===== config.mk =====
export PLATFORM = asap7
export DESIGN_NAME = booth_seq_mult
export DESIGN_NICKNAME = d
export VERILOG_FILES = /design/src/rtl/booth_seq_mult.sv
export SDC_FILE = /design/constraint.sdc
export NUM_CORES = 1
export LEC_CHECK = 0
export BUFFER_PORTS_ARGS = -buffer_cell BUFx3_ASAP7_75t_R
export CAP_MARGIN = 5
export CELL_PAD_IN_SITES_DETAIL_PLACEMENT = 0
export CELL_PAD_IN_SITES_GLOBAL_PLACEMENT = 1
export CORE_MARGIN = 1
export CORE_UTILIZATION = 51
export CORNER = TC
export CTS_CLUSTER_DIAMETER = 25
export DETAILED_ROUTE_END_ITERATION = 8
export PLACE_DENSITY = 0.87
export SETUP_SLACK_MARGIN = 40.0
export SLEW_MARGIN = 20
export SYNTH_ARGS = -nofsm -noshare
export SYNTH_HDL_FRONTEND = slang
export SYNTH_SLANG_ARGS = --single-unit

===== constraint.sdc =====
# times in ps, capacitances in fF
create_clock -name i_clk -period 699 [get_ports i_clk]
set_input_delay 104.85 -clock i_clk [delete_from_list [all_inputs] [get_ports i_clk]]
set_output_delay 104.85 -clock i_clk [all_outputs]
set_load 0.5 [all_outputs]

===== src/rtl/booth_seq_mult.sv =====
`default_nettype none
// ============================================================================
//  Module   : booth_seq_mult
//  Brief    : Sequential radix-2 Booth multiplier, signed or unsigned operands,
//             one Booth step per clock, ready/valid result handshake.
//  Revision : 1.0  initial release
// ============================================================================
module booth_seq_mult #(
    parameter int DATA_WIDTH = 4,
    parameter int CNT_WIDTH  = 3
) (
    input  logic                    i_clk,
    input  logic                    i_rst_n,
    input  logic                    i_start,
    input  logic                    i_signed,
    input  logic [DATA_WIDTH-1:0]   i_multiplicand,
    input  logic [DATA_WIDTH-1:0]   i_multiplier,
    input  logic                    i_out_ready,
    output logic                    o_ready,
    output logic                    o_busy,
    output logic                    o_valid,
    output logic [2*DATA_WIDTH-1:0] o_product
);

    localparam int N = DATA_WIDTH;

    // Counter value on which the (N+1)th and final Booth step is taken.
    localparam logic [CNT_WIDTH-1:0] c_LAST_STEP = CNT_WIDTH'(DATA_WIDTH);

    typedef enum logic [1:0] {
        ST_IDLE = 2'd0,
        ST_RUN  = 2'd1,
        ST_DONE = 2'd2
    } state_t;

    state_t r_state;
    state_t w_state_next;

    // Datapath: operands are carried one bit wider than N so that unsigned
    // values become non-negative signed values and one Booth engine serves
    // both modes. A is one bit wider again so A +/- M can never overflow.
    logic [N+1:0]         r_a;
    logic [N:0]           r_q;
    logic [N:0]           r_m;
    logic                 r_q_1;
    logic [CNT_WIDTH-1:0] r_cnt;
    logic [2*N-1:0]       r_product;

    logic                 w_accept;
    logic                 w_last_step;
    logic [N:0]           w_m_in;
    logic [N:0]           w_q_in;
    logic [N+1:0]         w_m_ext;
    logic [N+1:0]         w_a_sum;
    logic [N+1:0]         w_a_shift;
    logic [N:0]           w_q_shift;

    assign w_last_step = (r_cnt == c_LAST_STEP);

    // Operand extension selected by the mode bit captured with the start.
    assign w_m_in  = i_signed ? {i_multiplicand[N-1], i_multiplicand} : {1'b0, i_multiplicand};
    assign w_q_in  = i_signed ? {i_multiplier[N-1],   i_multiplier}   : {1'b0, i_multiplier};
    assign w_m_ext = {r_m[N], r_m};

    // Booth add/subtract decision on {Q0, Q-1}.
    always_comb begin
        w_a_sum = r_a;
        case ({r_q[0], r_q_1})
            2'b01:   w_a_sum = r_a + w_m_ext;
            2'b10:   w_a_sum = r_a - w_m_ext;
            default: w_a_sum = r_a;
        endcase
    end

    // Arithmetic shift right of {A, Q, Q-1} by one bit.
    assign w_a_shift = {w_a_sum[N+1], w_a_sum[N+1:1]};
    assign w_q_shift = {w_a_sum[0], r_q[N:1]};

    // State register.
    always_ff @(posedge i_clk or negedge i_rst_n) begin
        if (!i_rst_n) begin
            r_state <= ST_IDLE;
        end else begin
            r_state <= w_state_next;
        end
    end

    // Next-state logic and handshake outputs.
    always_comb begin
        w_state_next = r_state;
        w_accept     = 1'b0;
        o_ready      = 1'b0;
        o_busy       = 1'b0;
        o_valid      = 1'b0;
        case (r_state)
            ST_IDLE: begin
                o_ready = 1'b1;
                if (i_start) begin
                    w_accept     = 1'b1;
                    w_state_next = ST_RUN;
                end
            end
            ST_RUN: begin
                o_busy = 1'b1;
                if (w_last_step) begin
                    w_state_next = ST_DONE;
                end
            end
            ST_DONE: begin
                o_valid = 1'b1;
                o_ready = i_out_ready;
                if (i_out_ready) begin
                    if (i_start) begin
                        w_accept     = 1'b1;
                        w_state_next = ST_RUN;
                    end else begin
                        w_state_next = ST_IDLE;
                    end
                end
            end
            default: begin
                w_state_next = ST_IDLE;
            end
        endcase
    end

    // Operand capture, Booth iteration and result capture.
    always_ff @(posedge i_clk or negedge i_rst_n) begin
        if (!i_rst_n) begin
            r_a       <= '0;
            r_q       <= '0;
            r_m       <= '0;
            r_q_1     <= 1'b0;
            r_cnt     <= '0;
            r_product <= '0;
        end else if (w_accept) begin
            r_a   <= '0;
            r_q   <= w_q_in;
            r_m   <= w_m_in;
            r_q_1 <= 1'b0;
            r_cnt <= '0;
        end else if (r_state == ST_RUN) begin
            r_a   <= w_a_shift;
            r_q   <= w_q_shift;
            r_q_1 <= r_q[0];
            r_cnt <= r_cnt + 1'b1;
            // The low 2N bits of the final {A,Q} are the exact product.
            if (w_last_step) begin
                r_product <= {w_a_shift[N-2:0], w_q_shift};
            end
        end
    end

    assign o_product = r_product;

endmodule
`default_nettype wire

## Word-level counts from Yosys, hierarchy flattened

Cells that the tools add are included.
W data, S select, Z words.

- Add/sub/neg operators: 3
- Equal/unequal tests: 8
- Multiplexer cells: 22
- Bitwise logic cells: 1
- Reductions and logical operators: 4

Operators by type and width:

| operator | number |
|---|---|
| $mux W5 | 4 |
| $mux W6 | 2 |
| $pmux W6 S2 | 1 |
| $mux W1 | 7 |
| $add A6 B6 Y6 | 1 |
| $mux W2 | 3 |
| $mux W3 | 2 |
| $ne A2 B2 Y1 const B | 3 |
| $pmux W2 S3 | 1 |
| $reduce_and A3 Y1 | 2 |
| $sub A6 B6 Y6 | 1 |
| $eq A2 B1 Y1 const B | 2 |
| $eq A2 B2 Y1 const B | 2 |
| $pmux W1 S2 | 2 |
| $add A3 B1 Y3 const B | 1 |
| $eq A3 B3 Y1 const B | 1 |
| $logic_not A2 Y1 | 1 |
| $reduce_bool A2 Y1 | 1 |
| $not A1 Y1 | 1 |

- Register bits after elaboration: 30
- Word-level logic and storage cells: 45

## Longest topological paths before layout

Gate-level depths: netlist of the first run.

- Word-level depth: 5
- Depth in mapped cells: 10

## Least setup slack after synthesis of the first run

Ideal clock, no wire load.

- Path type: register to register
- Start point: register r_m[0]
- End point: register r_a[3]
- Library setup time: 19.0 ps
- Arrival: 336.3 ps
- Data required time: 680.0 ps
- Path slack: 343.7 ps
- Cell stages (with the launch flop): 10
- Buffers on the path: 0
- Period minus slack after synthesis: 355.3 ps
- Path through: DFFASRHQNx1 INVx1 OA21x2 XNOR2x2 FAx1 OR2x2 AO221x1 AO21x1 AND5x1 AO211x2

- Longest elaborated chain between the ends: 4
- Elaborated cells between the ends (all ways): 5

Ends and longest elaborated chain:

| element | line | source |
|---|---|---|
| start: declaration | 44 | `logic [N:0] r_m;` |
| start signal: assignment | 139 | `r_m <= w_m_in;` |
| $sub A6 B6 Y6 / $add A6 B6 Y6 (equally long branches) | 70, 69 |  |
| $pmux W6 S2 (*) | 68 | `case ({r_q[0], r_q_1})` |
| $mux W6 (*) | 142 | `end else if (r_state == ST_RUN) begin` |
| $mux W6 (*) | 136 | `end else if (w_accept) begin` |
| end signal: assignment | 143 | `r_a <= w_a_shift;` |
| end: declaration | 42 | `logic [N+1:0] r_a;` |

Every way passes the cells marked *; elsewhere a longest branch is shown, timed or not. The select of a mux whose other input is x is not followed.
A chain may end at the register's enable or synchronous reset.

## Worst setup path after layout of the first run

- Start point: register r_state[1]
- End point: output port o_busy

- Longest elaborated chain between the ends: 2

Ends and longest elaborated chain:

| element | line | source |
|---|---|---|
| start: declaration | 36 | `state_t r_state;` |
| start signal: assignment | 84 | `r_state <= w_state_next;` |
| $eq A2 B1 Y1 | 95 | `case (r_state)` |
| $mux W1 | 95 |  |
| end: declaration | 20 | `output logic o_busy,` |

Every way passes these cells.

==> impl_results.rst, run 1 <==
.. list-table::
   :header-rows: 1

   * - Metric
     - Value
   * - Outcome
     - complete, no violations
   * - Boundary pin count
     - 24
   * - Highest fanout seen on the critical path
     - 12
   * - Count of routing violations after the opening detailed-route iteration
     - 45
   * - WP data arrival
     - around 320 ps
   * - Startpoint of the worst-slack reg-to-reg timing path
     - r_q_1
   * - Detailed Routing Iterations Pass 1
     - 4
   * - Routability Congestion
     - roughly 0.54
   * - CTS H-tree depth
     - 2
   * - Final nets
     - 265
   * - Floorplan row count
     - 27
   * - Worst min-delay path category
     - primary input to async pin
   * - Slew at the pin closest to its max-slew limit
     - 99.73 ps
   * - Vias after detailed routing
     - 1996
   * - Upper clock frequency limit
     - 2349 MHz
   * - R2r setup slk
     - about 320 ps
   * - ANT cells
     - 0
   * - Hold_ws
     - 58.21 ps
   * - Number of post-CTS setup repair buffers
     - 0
   * - Global-route wire length before repair
     - 861 um
   * - # setup viols final
     - 0
   * - Number of hold buffers added after CTS
     - 0
   * - Yosys top cell by area
     - DFFASRHQNx1_ASAP7_75t_R
   * - Worst setup path category
     - register to output port
   * - Fraction of final layout cells sized beyond drive strength 1
     - 32.14%
   * - Netlist area before placement
     - between 20 and 30 um^2
   * - Most used flip-flop cell after synthesis
     - DFFASRHQNx1_ASAP7_75t_R
   * - Total global routing overflow
     - 0
   * - Layout filler cell count
     - around 300
   * - Clock slew at reported path FFs
     - 32 ps
   * - RR Endpoint
     - r_a[3]
   * - Maximum root-to-sink buffer count
     - 2
   * - Post-route standard cell area excluding fillers
     - 32.94 um^2
   * - Gate Count Post-Synth
     - 202
   * - Count of distinct cell types in the synthesized netlist
     - 34
   * - Root buffer cell
     - BUFx2_ASAP7_75t_R
   * - Final number of max-transition violations
     - 0
   * - Count of state elements after synthesis
     - 29
   * - Sequential cell area fraction in the yosys report
     - 39.07%
   * - Synth-to-Final Area Change
     - 17.05%
   * - Number of gates resized after cts
     - 0
   * - Quantity of I/O buffers inserted on ports
     - 23
   * - RSZ-0062 raised after global routing
     - false
   * - Maximum number of pins on one net before global-route repair
     - 30
   * - Number of sinks handled by clock tree synthesis
     - 29
   * - Horizontal extent of the die
     - 9.428 um
   * - Number of global-route vias before repair
     - 1851
   * - GRT Util Overall
     - 7.755%
   * - Number of remaining DRC errors
     - 0
   * - HPWL after detailed placement
     - 393 um
   * - Remaining max-slew budget at the tightest pin
     - 68.84%
   * - DIE HEIGHT
     - 9.428 um
   * - Logic depth of the worst register-to-register path
     - 9
   * - Clock tree skew after final layout
     - about 4.5 ps
   * - Kind of end point of the critical path
     - output port
   * - Final hold viol count
     - 0
   * - Kind of launch point of the worst setup path
     - register
   * - Share of flip-flops with an asynchronous set or reset after synthesis
     - 100.0%
   * - Worst setup timing slack at the placement stage
     - 325.5 ps
   * - Clock tree from TritonCTS
     - done
   * - Cts bufs inserted
     - 5
   * - Synthesis Warnings
     - 1
   * - Latest clock arrival within the worst-skew pair
     - between 50 and 60 ps
   * - Fin crit share
     - 60.90%
   * - Required arrival time at the worst endpoint
     - slightly below 600 ps
   * - Top post-synthesis cells by area
     - DFFASRHQNx1_ASAP7_75t_R, AO21x1_ASAP7_75t_R, XNOR2x2_ASAP7_75t_R
   * - Core Box Area
     - between 50 and 60 um^2
   * - Setup WS post-layout
     - 273.3 ps
   * - Summed negative setup slack over all endpoints
     - 0 ps
   * - Share of the synthesized area in the top cell type
     - 39.07%
   * - Antenna Nets Post-Route
     - 0
   * - Starting utilization of the core area
     - 52.18%
   * - Standard cell area after detailed placement
     - 32.08 um^2
   * - Routed WL
     - ~520 um
   * - Max-capacitance violation count
     - 0
   * - Die Area
     - 88.89 um^2
   * - Routed wirelength normalized by instance count
     - 1.712 um
   * - Final Critical Period
     - 425.7 ps
   * - Drt via density
     - 6.523
   * - Post-synthesis area per instance
     - between 0.1 and 0.15 um^2
state kept, by name, indices dropped and copies added, names as in the netlist:
signal and flops:
o_product 8, r_a 5, r_m 5, r_q 5
r_cnt 3, r_state 2, r_q_1 1
cell families (layout without fill, tap and decap cells):
kind of cell               Yosys count  count (layout)  synth area share (%)
adders and majority gates            2               2                 1.192
DFF                                 29              29                 39.07
other                                1              29                0.1554
xor gates and xnor gates            14              14                 8.135
and+or+nand+nor                     61              61                 19.27
AOI/OAI and AO/OA                   61              61                 25.03
buffers and inverters               34              56                 7.150
worst max-delay path, cell delays in order, from the launching register on:
cell and delay, ps:
DFFASRHQNx1_ASAP7_75t_R 99, NAND2x1_ASAP7_75t_R 69, INVx1_ASAP7_75t_R 63, BUFx3_ASAP7_75t_R 36
cells in the mapped netlist (all sizes together) (5+ instances only):
master	n
OR3	14
DFFASRHQN	29
AND2	11
XNOR2	11
AO21	24
BUF	9
AND3	14
NOR2	10
OA211	5
OA21	12
INV	25
NAND2	9
worst max-delay path by stage:
stage,end,slack [ps],cells past startpoint,startpoint
2_1_floorplan,r_a[3],344,9,r_m[0]
3_3_place_gp,r_a[3],329,9,r_q_1
3_5_place_dp,r_a[3],326,9,r_q_1
4_1_cts,o_busy,274,3,r_state[1]
5_1_grt,o_busy,260,3,r_state[1]
6_report,o_busy,273,3,r_state[1]
cell usage in the layout, fill, tap and decap left out, types with 3 or more instances in the layout:
cell / synthesis / routed
TIEHIx1_ASAP7_75t_R: 1 / 29
OR3x1_ASAP7_75t_R: 14 / 14
NAND2x1_ASAP7_75t_R: 9 / 9
AND2x2_ASAP7_75t_R: 10 / 10
XNOR2x2_ASAP7_75t_R: 8 / 8
OAI21x1_ASAP7_75t_R: 3 / 3
OA21x2_ASAP7_75t_R: 12 / 12
INVx1_ASAP7_75t_R: 23 / 23
XNOR2x1_ASAP7_75t_R: 3 / 3
AO32x1_ASAP7_75t_R: 4 / 4
AND3x1_ASAP7_75t_R: 14 / 14
XOR2x2_ASAP7_75t_R: 3 / 3
BUFx2_ASAP7_75t_R: 6 / 5
AO221x1_ASAP7_75t_R: 3 / 3
OA211x2_ASAP7_75t_R: 5 / 5
NOR2x1_ASAP7_75t_R: 10 / 10
BUFx3_ASAP7_75t_R: 0 / 23
DFFASRHQNx1_ASAP7_75t_R: 29 / 29
AO21x1_ASAP7_75t_R: 23 / 23
metal layers:
metal,global-route usage [%],routed length (um),vias up,part of all wire [%]
M1,-,-,755,-
M5,2.045,13,0,2.5
M2,18.24,213,1112,41
M4,2.748,48,18,9.2
M3,14.80,248,111,47
M6,0,0,0,0
M7,0,0,-,0
per-stage QoR:
step | std cells | utilization [%]
final | 306 | 61.07
after CTS | 306 | 61.07
after floorplan | 230 | -
after global routing | 306 | 61.07
after global placement | 298 | 59.48
after detailed placement | 298 | 59.48
final cells by class:
class / count / area [um^2] / share of cell area [%]
well taps: 54 / 1.575 / 4.781
inverters: 25 / 1.137 / 3.453
tie cells: 29 / 1.268 / 3.851
repair buffers: 23 / 2.012 / 6.109
clock buffers: 7 / 0.7727 / 2.346
multi-input cells: 138 / 15.09 / 45.82
flip-flops and latches: 29 / 10.99 / 33.38
clock inverters: 1 / 0.08748 / 0.2656
Power of run 1 is not shown: default switching activity piles up to over one toggle a cycle in this logic, so the estimate is an artifact.
==> run 2, diff against run 1 <==
CORE_UTILIZATION = 43   (was 51)
PLACE_DENSITY = 0.78   (was 0.87)
clock period = 355 ps   (was 699 ps; I/O delays follow)
==> impl_results.rst, run 2 (synthesized netlist as in run 1, its figures left out) <==
.. list-table::
   :header-rows: 1

   * - Metric
     - Value
   * - Fraction of final layout cells sized beyond drive strength 1
     - 37.73% (was 32.14%)
   * - DIE HEIGHT
     - 10.09 um (was 9.428 um)
   * - Final number of max-transition violations
     - 0 (unchanged)
   * - Starting utilization of the core area
     - 44.67% (was 52.18%)
   * - Vias after detailed routing
     - 2078 (was 1996)
   * - Clock tree skew after final layout
     - 5.164 ps (was 4.492 ps)
   * - Kind of end point of the critical path
     - register (was output port)
   * - Core Box Area
     - 63.00 um^2 (was 53.93 um^2)
   * - Maximum number of pins on one net before global-route repair
     - 30 (unchanged)
   * - Floorplan row count
     - 29 (was 27)
   * - Worst min-delay path category
     - primary input to async pin (unchanged)
   * - WP data arrival
     - 370 ps (was 321 ps)
   * - Root buffer cell
     - BUFx2_ASAP7_75t_R (unchanged)
   * - Antenna Nets Post-Route
     - 0 (unchanged)
   * - Upper clock frequency limit
     - 2977 MHz
   * - Number of sinks handled by clock tree synthesis
     - 29 (unchanged)
   * - M2 layer usage reported by global route
     - 15.70% (was 18.24%)
   * - GR Layer Usage M4
     - 2.149% (was 2.748%)
   * - Most used routing layer in global routing
     - M2 (unchanged)
   * - Final nets
     - 286 (was 265)
   * - Boundary pin count
     - 24 (unchanged)
   * - Quantity of I/O buffers inserted on ports
     - 23 (unchanged)
   * - Clock slew at reported path FFs
     - 32 ps (about the same)
   * - Kind of launch point of the worst setup path
     - register (unchanged)
   * - Final hold viol count
     - 0 (unchanged)
   * - Clock tree from TritonCTS
     - done (unchanged)
   * - Final Critical Period
     - 335.9 ps
   * - Latest clock arrival within the worst-skew pair
     - 52 ps (was 51 ps)
   * - ANT cells
     - 0 (unchanged)
   * - Most common cell after layout, fill and taps aside
     - BUFx3_ASAP7_75t_R
   * - Cts bufs inserted
     - 5 (unchanged)
   * - RSZ-0062 raised after global routing
     - true (was false)
   * - Outcome
     - complete, no violations (unchanged)
   * - GRT Util Overall
     - 7.023% (was 7.755%)
   * - Count of routing violations after the opening detailed-route iteration
     - 31 (was 45)
   * - # setup viols final
     - 0 (unchanged)
   * - Total global routing overflow
     - 0 (unchanged)
   * - Die Area
     - 101.8 um^2 (was 88.89 um^2)
   * - Number of remaining DRC errors
     - 0 (unchanged)
   * - Routed wirelength normalized by instance count
     - 1.631 um (was 1.712 um)
   * - Routed WL
     - 540 um (was 524 um)
   * - Maximum root-to-sink buffer count
     - 2 (unchanged)
   * - Drt via density
     - 6.278 (was 6.523)
   * - Routing usage on M3
     - 14.23% (was 14.80%)
   * - Horizontal extent of the die
     - 10.09 um (was 9.428 um)
   * - Number of global-route vias before repair
     - 1906 (was 1851)
   * - R2r setup slk
     - 19 ps (was 321 ps)
   * - Required arrival time at the worst endpoint
     - 389 ps (was 594 ps)
   * - Final core occ
     - 55.17% (was 61.07%)
   * - Fin crit share
     - about 95%
   * - Synth-to-Final Area Change
     - 23.53% (was 17.05%)
   * - Highest fanout seen on the critical path
     - 3 (was 12)
   * - Remaining max-slew budget at the tightest pin
     - 70.84% (was 68.84%)
   * - Slew at the pin closest to its max-slew limit
     - 93.30 ps (was 99.73 ps)
   * - Detailed Routing Iterations Pass 1
     - 3 (was 4)
   * - Leading cell types in the layout, fill and taps excluded
     - BUFx3_ASAP7_75t_R, DFFASRHQNx1_ASAP7_75t_R, TIEHIx1_ASAP7_75t_R (was DFFASRHQNx1_ASAP7_75t_R, TIEHIx1_ASAP7_75t_R, INVx1_ASAP7_75t_R, AO21x1_ASAP7_75t_R, BUFx3_ASAP7_75t_R)
   * - Summed negative setup slack over all endpoints
     - 0 ps (unchanged)
   * - Routability Congestion
     - 0.5224 (was 0.5398)
   * - Number of flip-flops under the largest register name
     - 8 (unchanged)
   * - CTS H-tree depth
     - 2 (unchanged)
   * - Max-capacitance violation count
     - 0 (unchanged)
   * - Worst setup path category
     - register to register (was register to output port)
   * - Global-route wire length before repair
     - 890 um (was 861 um)
   * - HPWL after detailed placement
     - 407.2 um (was 393 um)
run 2: changes by cell type in the layout (fill, tap and decap cells not counted):
cell	change
BUFx3_ASAP7_75t_R	+21
BUFx10_ASAP7_75t_R	-2
INVx3_ASAP7_75t_R	+2
BUFx8_ASAP7_75t_R	+1
INVx1_ASAP7_75t_R	-1
run 2: path summary, 6_finish.rpt:
path / start / end / cells after the start
setup / recovery: r_q_1 / r_a[3] / 9
hold / removal: i_rst_n / r_cnt[1] / 1
setup reg to reg: r_q_1 / r_a[3] / 9
hold reg to reg: o_product[7] / o_product[7] / 1
max in group asynchronous: i_rst_n / r_a[2] / 1
min in group i_clk: i_multiplicand[1] / r_m[1] / 2
run 2: through the flow:
stage | instance area [um^2] | setup slack, ps | std cells | hold WS [ps]
after floorplan | 29.39 | 6.002 | 230 | 32.09
after global placement | 33.45 | 21.58 | 316 | 65.93
after detailed placement | 33.45 | 19.34 | 316 | 66.50
after CTS | 34.41 | 18.35 | 327 | 5.041
after global routing | 34.76 | 10.35 | 331 | 3.669
final | 34.76 | 19.12 | 331 | 1.744
run 2: metal layers:
layer  vias to the layer above  wire length [um]
M1                         797                 -
M2                        1167               209
M3                          95               274
M4                          19                41
M5                           0                15
M6                           0                 0
M7                           -                 0
run 2: layout make-up:
class | instances | area (um^2)
Clock inverter | 2 | 0.1604
Fill cell | 346 | 28.24
Tie cell | 29 | 1.268
Multi-Input combinational cell | 138 | 15.09
Inverter | 25 | 1.166
Tap cell | 58 | 1.691
Timing Repair Buffer | 44 | 3.849
Sequential cell | 29 | 10.99
Clock buffer | 6 | 0.5395
run 2: timing repair:
action / 4_1_cts / 5_1_grt
gates resized for setup: 0 / 0
hold buffers: 0 / 0
pin swaps: 2 / 5
setup endpoints to repair: 4 / 5
setup buffers: 3 / 4
gates cloned: 0 / 0
run 2: worst max-delay path, cell delays in order (launching register included):
cell and delay (ps):
DFFASRHQNx1_ASAP7_75t_R 73, INVx3_ASAP7_75t_R 12, OA21x2_ASAP7_75t_R 24, XNOR2x2_ASAP7_75t_R 37, FAx1_ASAP7_75t_R 31, OR2x2_ASAP7_75t_R 32, AO221x1_ASAP7_75t_R 28, AO21x1_ASAP7_75t_R 19
AND5x1_ASAP7_75t_R 39, AO211x2_ASAP7_75t_R 24
Power of run 2 is left out for the same reason.
==> run 3, diff against run 2 <==
ABC_AREA = 1   (was unset)
CORE_UTILIZATION = 42   (was 43)
PLACE_DENSITY = 0.77   (was 0.78)
SLEW_MARGIN = unset   (was 20)
==> impl_results.rst, run 3 <==
.. list-table::
   :header-rows: 1

   * - Metric
     - Value
   * - Vias after detailed routing
     - 1862 (was 2078)
   * - Post-synthesis area per instance
     - 0.1344 um^2 (was 0.1393 um^2)
   * - Gate Count Post-Synth
     - 201 (was 202)
   * - Floorplan row count
     - 29 (unchanged)
   * - RSZ-0062 raised after global routing
     - false (was true)
   * - Netlist area before placement
     - 27.02 um^2 (was 28.14 um^2)
   * - Logic depth of the worst register-to-register path
     - 10 (was 9)
   * - RR Endpoint
     - o_product[7] (was r_a[3])
   * - Fin crit share
     - 84.42% (was 94.61%)
   * - CTS H-tree depth
     - 2 (unchanged)
   * - Global-route wire length before repair
     - 819 um (was 890 um)
   * - Latest clock arrival within the worst-skew pair
     - 50 ps (was 52 ps)
   * - Leading cell types in the layout, fill and taps excluded
     - INVx1_ASAP7_75t_R, BUFx3_ASAP7_75t_R, DFFASRHQNx1_ASAP7_75t_R, TIEHIx1_ASAP7_75t_R, NOR2x1_ASAP7_75t_R (was BUFx3_ASAP7_75t_R, DFFASRHQNx1_ASAP7_75t_R, TIEHIx1_ASAP7_75t_R)
   * - GRT Util Overall
     - 6.508% (was 7.023%)
   * - Core Box Area
     - 62.58 um^2 (was 63.00 um^2)
   * - Remaining max-slew budget at the tightest pin
     - 69.58% (was 70.84%)
   * - Quantity of I/O buffers inserted on ports
     - 23 (unchanged)
   * - Worst min-delay path category
     - primary input to async pin (unchanged)
   * - Sequential cell area fraction in the yosys report
     - 40.69% (was 39.07%)
   * - Die Area
     - 100.4 um^2 (was 101.8 um^2)
   * - Cell occurring most often along the worst timing path
     - AOI21x1_ASAP7_75t_R
   * - Number of sinks handled by clock tree synthesis
     - 29 (unchanged)
   * - Clock slew at reported path FFs
     - 29 ps (was 32 ps)
   * - DIE HEIGHT
     - 10.02 um (was 10.09 um)
   * - Final number of max-transition violations
     - 0 (unchanged)
   * - Final Critical Period
     - 299.7 ps (was 335.9 ps)
   * - Number of global-route vias before repair
     - 1824 (was 1906)
   * - Most common cell in the synthesized netlist
     - INVx1_ASAP7_75t_R (was DFFASRHQNx1_ASAP7_75t_R)
   * - Final hold viol count
     - 0 (unchanged)
   * - Required arrival time at the worst endpoint
     - 388 ps (was 389 ps)
   * - Share of the synthesized area in the top cell type
     - 40.69% (was 39.07%)
   * - Clock tree skew after final layout
     - 4.163 ps (was 5.164 ps)
   * - Top post-synthesis cells by area
     - DFFASRHQNx1_ASAP7_75t_R, OAI21x1_ASAP7_75t_R, NOR2x1_ASAP7_75t_R (was DFFASRHQNx1_ASAP7_75t_R, AO21x1_ASAP7_75t_R, XNOR2x2_ASAP7_75t_R)
   * - Routability Congestion
     - 0.5260 (was 0.5224)
   * - Synth cell count leaders
     - INVx1_ASAP7_75t_R, DFFASRHQNx1_ASAP7_75t_R, NOR2x1_ASAP7_75t_R (was DFFASRHQNx1_ASAP7_75t_R, AO21x1_ASAP7_75t_R, INVx1_ASAP7_75t_R)
   * - Number of remaining DRC errors
     - 0 (unchanged)
   * - Maximum root-to-sink buffer count
     - 2 (unchanged)
   * - Cts bufs inserted
     - 5 (unchanged)
   * - Buffers plus inverters on the worst setup path
     - 2 (was 1)
   * - Root buffer cell
     - BUFx2_ASAP7_75t_R (unchanged)
   * - Horizontal extent of the die
     - 10.02 um (was 10.09 um)
   * - Maximum number of pins on one net before global-route repair
     - 30 (unchanged)
   * - Routed WL
     - 493 um (was 540 um)
   * - Synthesis Warnings
     - 1 (unchanged)
   * - Most common cell after layout, fill and taps aside
     - INVx1_ASAP7_75t_R (was BUFx3_ASAP7_75t_R)
   * - Number of flip-flops under the largest register name
     - 8 (unchanged)
   * - Startpoint of the worst-slack reg-to-reg timing path
     - r_q[0] (was r_q_1)
   * - Routed wirelength normalized by instance count
     - 1.522 um (was 1.631 um)
   * - Outcome
     - complete, no violations (unchanged)
   * - WP data arrival
     - 332 ps (was 370 ps)
   * - Most used flip-flop cell after synthesis
     - DFFASRHQNx1_ASAP7_75t_R (unchanged)
   * - Final nets
     - 279 (was 286)
   * - Critical path depth
     - 10 (was 9)
   * - HPWL after detailed placement
     - 386.5 um (was 407.2 um)
   * - Share of flip-flops with an asynchronous set or reset after synthesis
     - 100.0% (unchanged)
   * - Count of routing violations after the opening detailed-route iteration
     - 55 (was 31)
   * - Critical path's largest stage delay
     - 68 ps (was 73 ps)
   * - Starting utilization of the core area
     - 43.17% (was 44.67%)
   * - Kind of end point of the critical path
     - register (unchanged)
   * - Yosys top cell by area
     - DFFASRHQNx1_ASAP7_75t_R (unchanged)
   * - Detailed Routing Iterations Pass 1
     - 3 (unchanged)
   * - Synth-to-Final Area Change
     - 22.34% (was 23.53%)
   * - Worst setup path category
     - register to register (unchanged)
   * - Highest fanout seen on the critical path
     - 7 (was 3)
   * - Upper clock frequency limit
     - 3337 MHz (was 2977 MHz)
   * - Drt via density
     - 5.747 (was 6.278)
   * - Count of distinct cell types in the synthesized netlist
     - 28 (was 34)
   * - Cell family with the largest share of critical-path delay
     - simple AND/OR/NAND/NOR gates (was compound AO/OA/AOI/OAI gates)
   * - Number of gates resized after cts
     - 0 (unchanged)
   * - Kind of launch point of the worst setup path
     - register (unchanged)
   * - Antenna Nets Post-Route
     - 0 (unchanged)
   * - Summed negative setup slack over all endpoints
     - 0 ps (unchanged)
   * - Slew at the pin closest to its max-slew limit
     - 97.33 ps (was 93.30 ps)
   * - # setup viols final
     - 0 (unchanged)
   * - Max-capacitance violation count
     - 0 (unchanged)
   * - R2r setup slk
     - 55 ps (was 19 ps)
   * - Series of cell instances along the critical path
     - BUFx3 -> BUFx3 -> NOR2x2 -> OAI21x1 -> NAND2x1 -> NOR2x1 -> AOI21x1 -> OR2x2 -> AOI21x1 -> AOI21x1 (was INVx3 -> OA21x2 -> XNOR2x2 -> FAx1 -> OR2x2 -> AO221x1 -> AO21x1 -> AND5x1 -> AO211x2)
   * - Clock tree from TritonCTS
     - done (unchanged)
   * - Count of state elements after synthesis
     - 29 (unchanged)
   * - CP max stage cell
     - DFFASRHQNx1_ASAP7_75t_R (unchanged)
   * - Fraction of final layout cells sized beyond drive strength 1
     - 24.81% (was 37.73%)
   * - Boundary pin count
     - 24 (unchanged)
   * - Total global routing overflow
     - 0 (unchanged)
   * - ANT cells
     - 0 (unchanged)
[run 3: what timing repair did]
action                                  4_1_cts  5_1_grt
setup buffers                                 2        7
gates cloned                                  0        0
endpoints found under the setup margin        1        1
hold buffers                                  0        0
pin swaps                                     0        2
[run 3: how the worst max path moves through the flow]
stage,from,endpoint,slack (ps)
CTS,r_m[0],r_a[3],42
global placement,r_q[0],r_a[3],42
global route,r_state[1],r_cnt[0],42
detailed placement,r_q[0],r_a[3],33
floorplan,r_q[0],r_a[3],55
finish,r_q[0],o_product[7],55
[run 3: through the flow]
stage               hold WS [ps]  cells  cell area [um^2]  utilization, %  setup slack [ps]
floorplan                  32.09    229             28.24               -             54.78
global placement           67.25    307             31.58           50.47             42.13
detailed placement         66.14    307             31.58           50.47             33.27
CTS                        7.206    317             32.44           51.84             42.48
global route               4.292    324             33.05           52.82             41.69
finish                     4.225    324             33.05           52.82             55.31
[run 3: layout make-up]
| class | instances | area [um^2] |
|---|---|---|
| Tap cell | 58 | 1.691 |
| Clock buffer | 7 | 0.6124 |
| Clock inverter | 1 | 0.07290 |
| Fill cell | 355 | 29.52 |
| Timing Repair Buffer | 34 | 2.974 |
| Sequential cell | 29 | 10.99 |
| Tie cell | 29 | 1.268 |
| Inverter | 38 | 1.735 |
| Multi-Input combinational cell | 128 | 13.71 |
[run 3: layer usage]
layer / share of wire (%) / track usage (%) / up-vias / wire length, um
M1: - / - / 753 / -
M4: 8.5 / 2.816 / 14 / 42
M7: 0 / 0 / - / 0
M6: 0 / 0 / 0 / 0
M5: 3.0 / 1.872 / 0 / 15
M2: 40 / 14.61 / 1023 / 196
M3: 48 / 12.57 / 72 / 239
[run 3: kinds of logic after synthesis]
family,Yosys count,share of synthesized area (%)
AND/OR/NAND/NOR,64,23.31
other,1,0.1619
flip-flops,29,40.69
buffers and inverters,43,8.419
XOR/XNOR,3,1.781
AO/OA/AOI/OAI,60,24.88
adder cells (fa/ha/maj),1,0.7555
Power of run 3 is left out for the same reason.
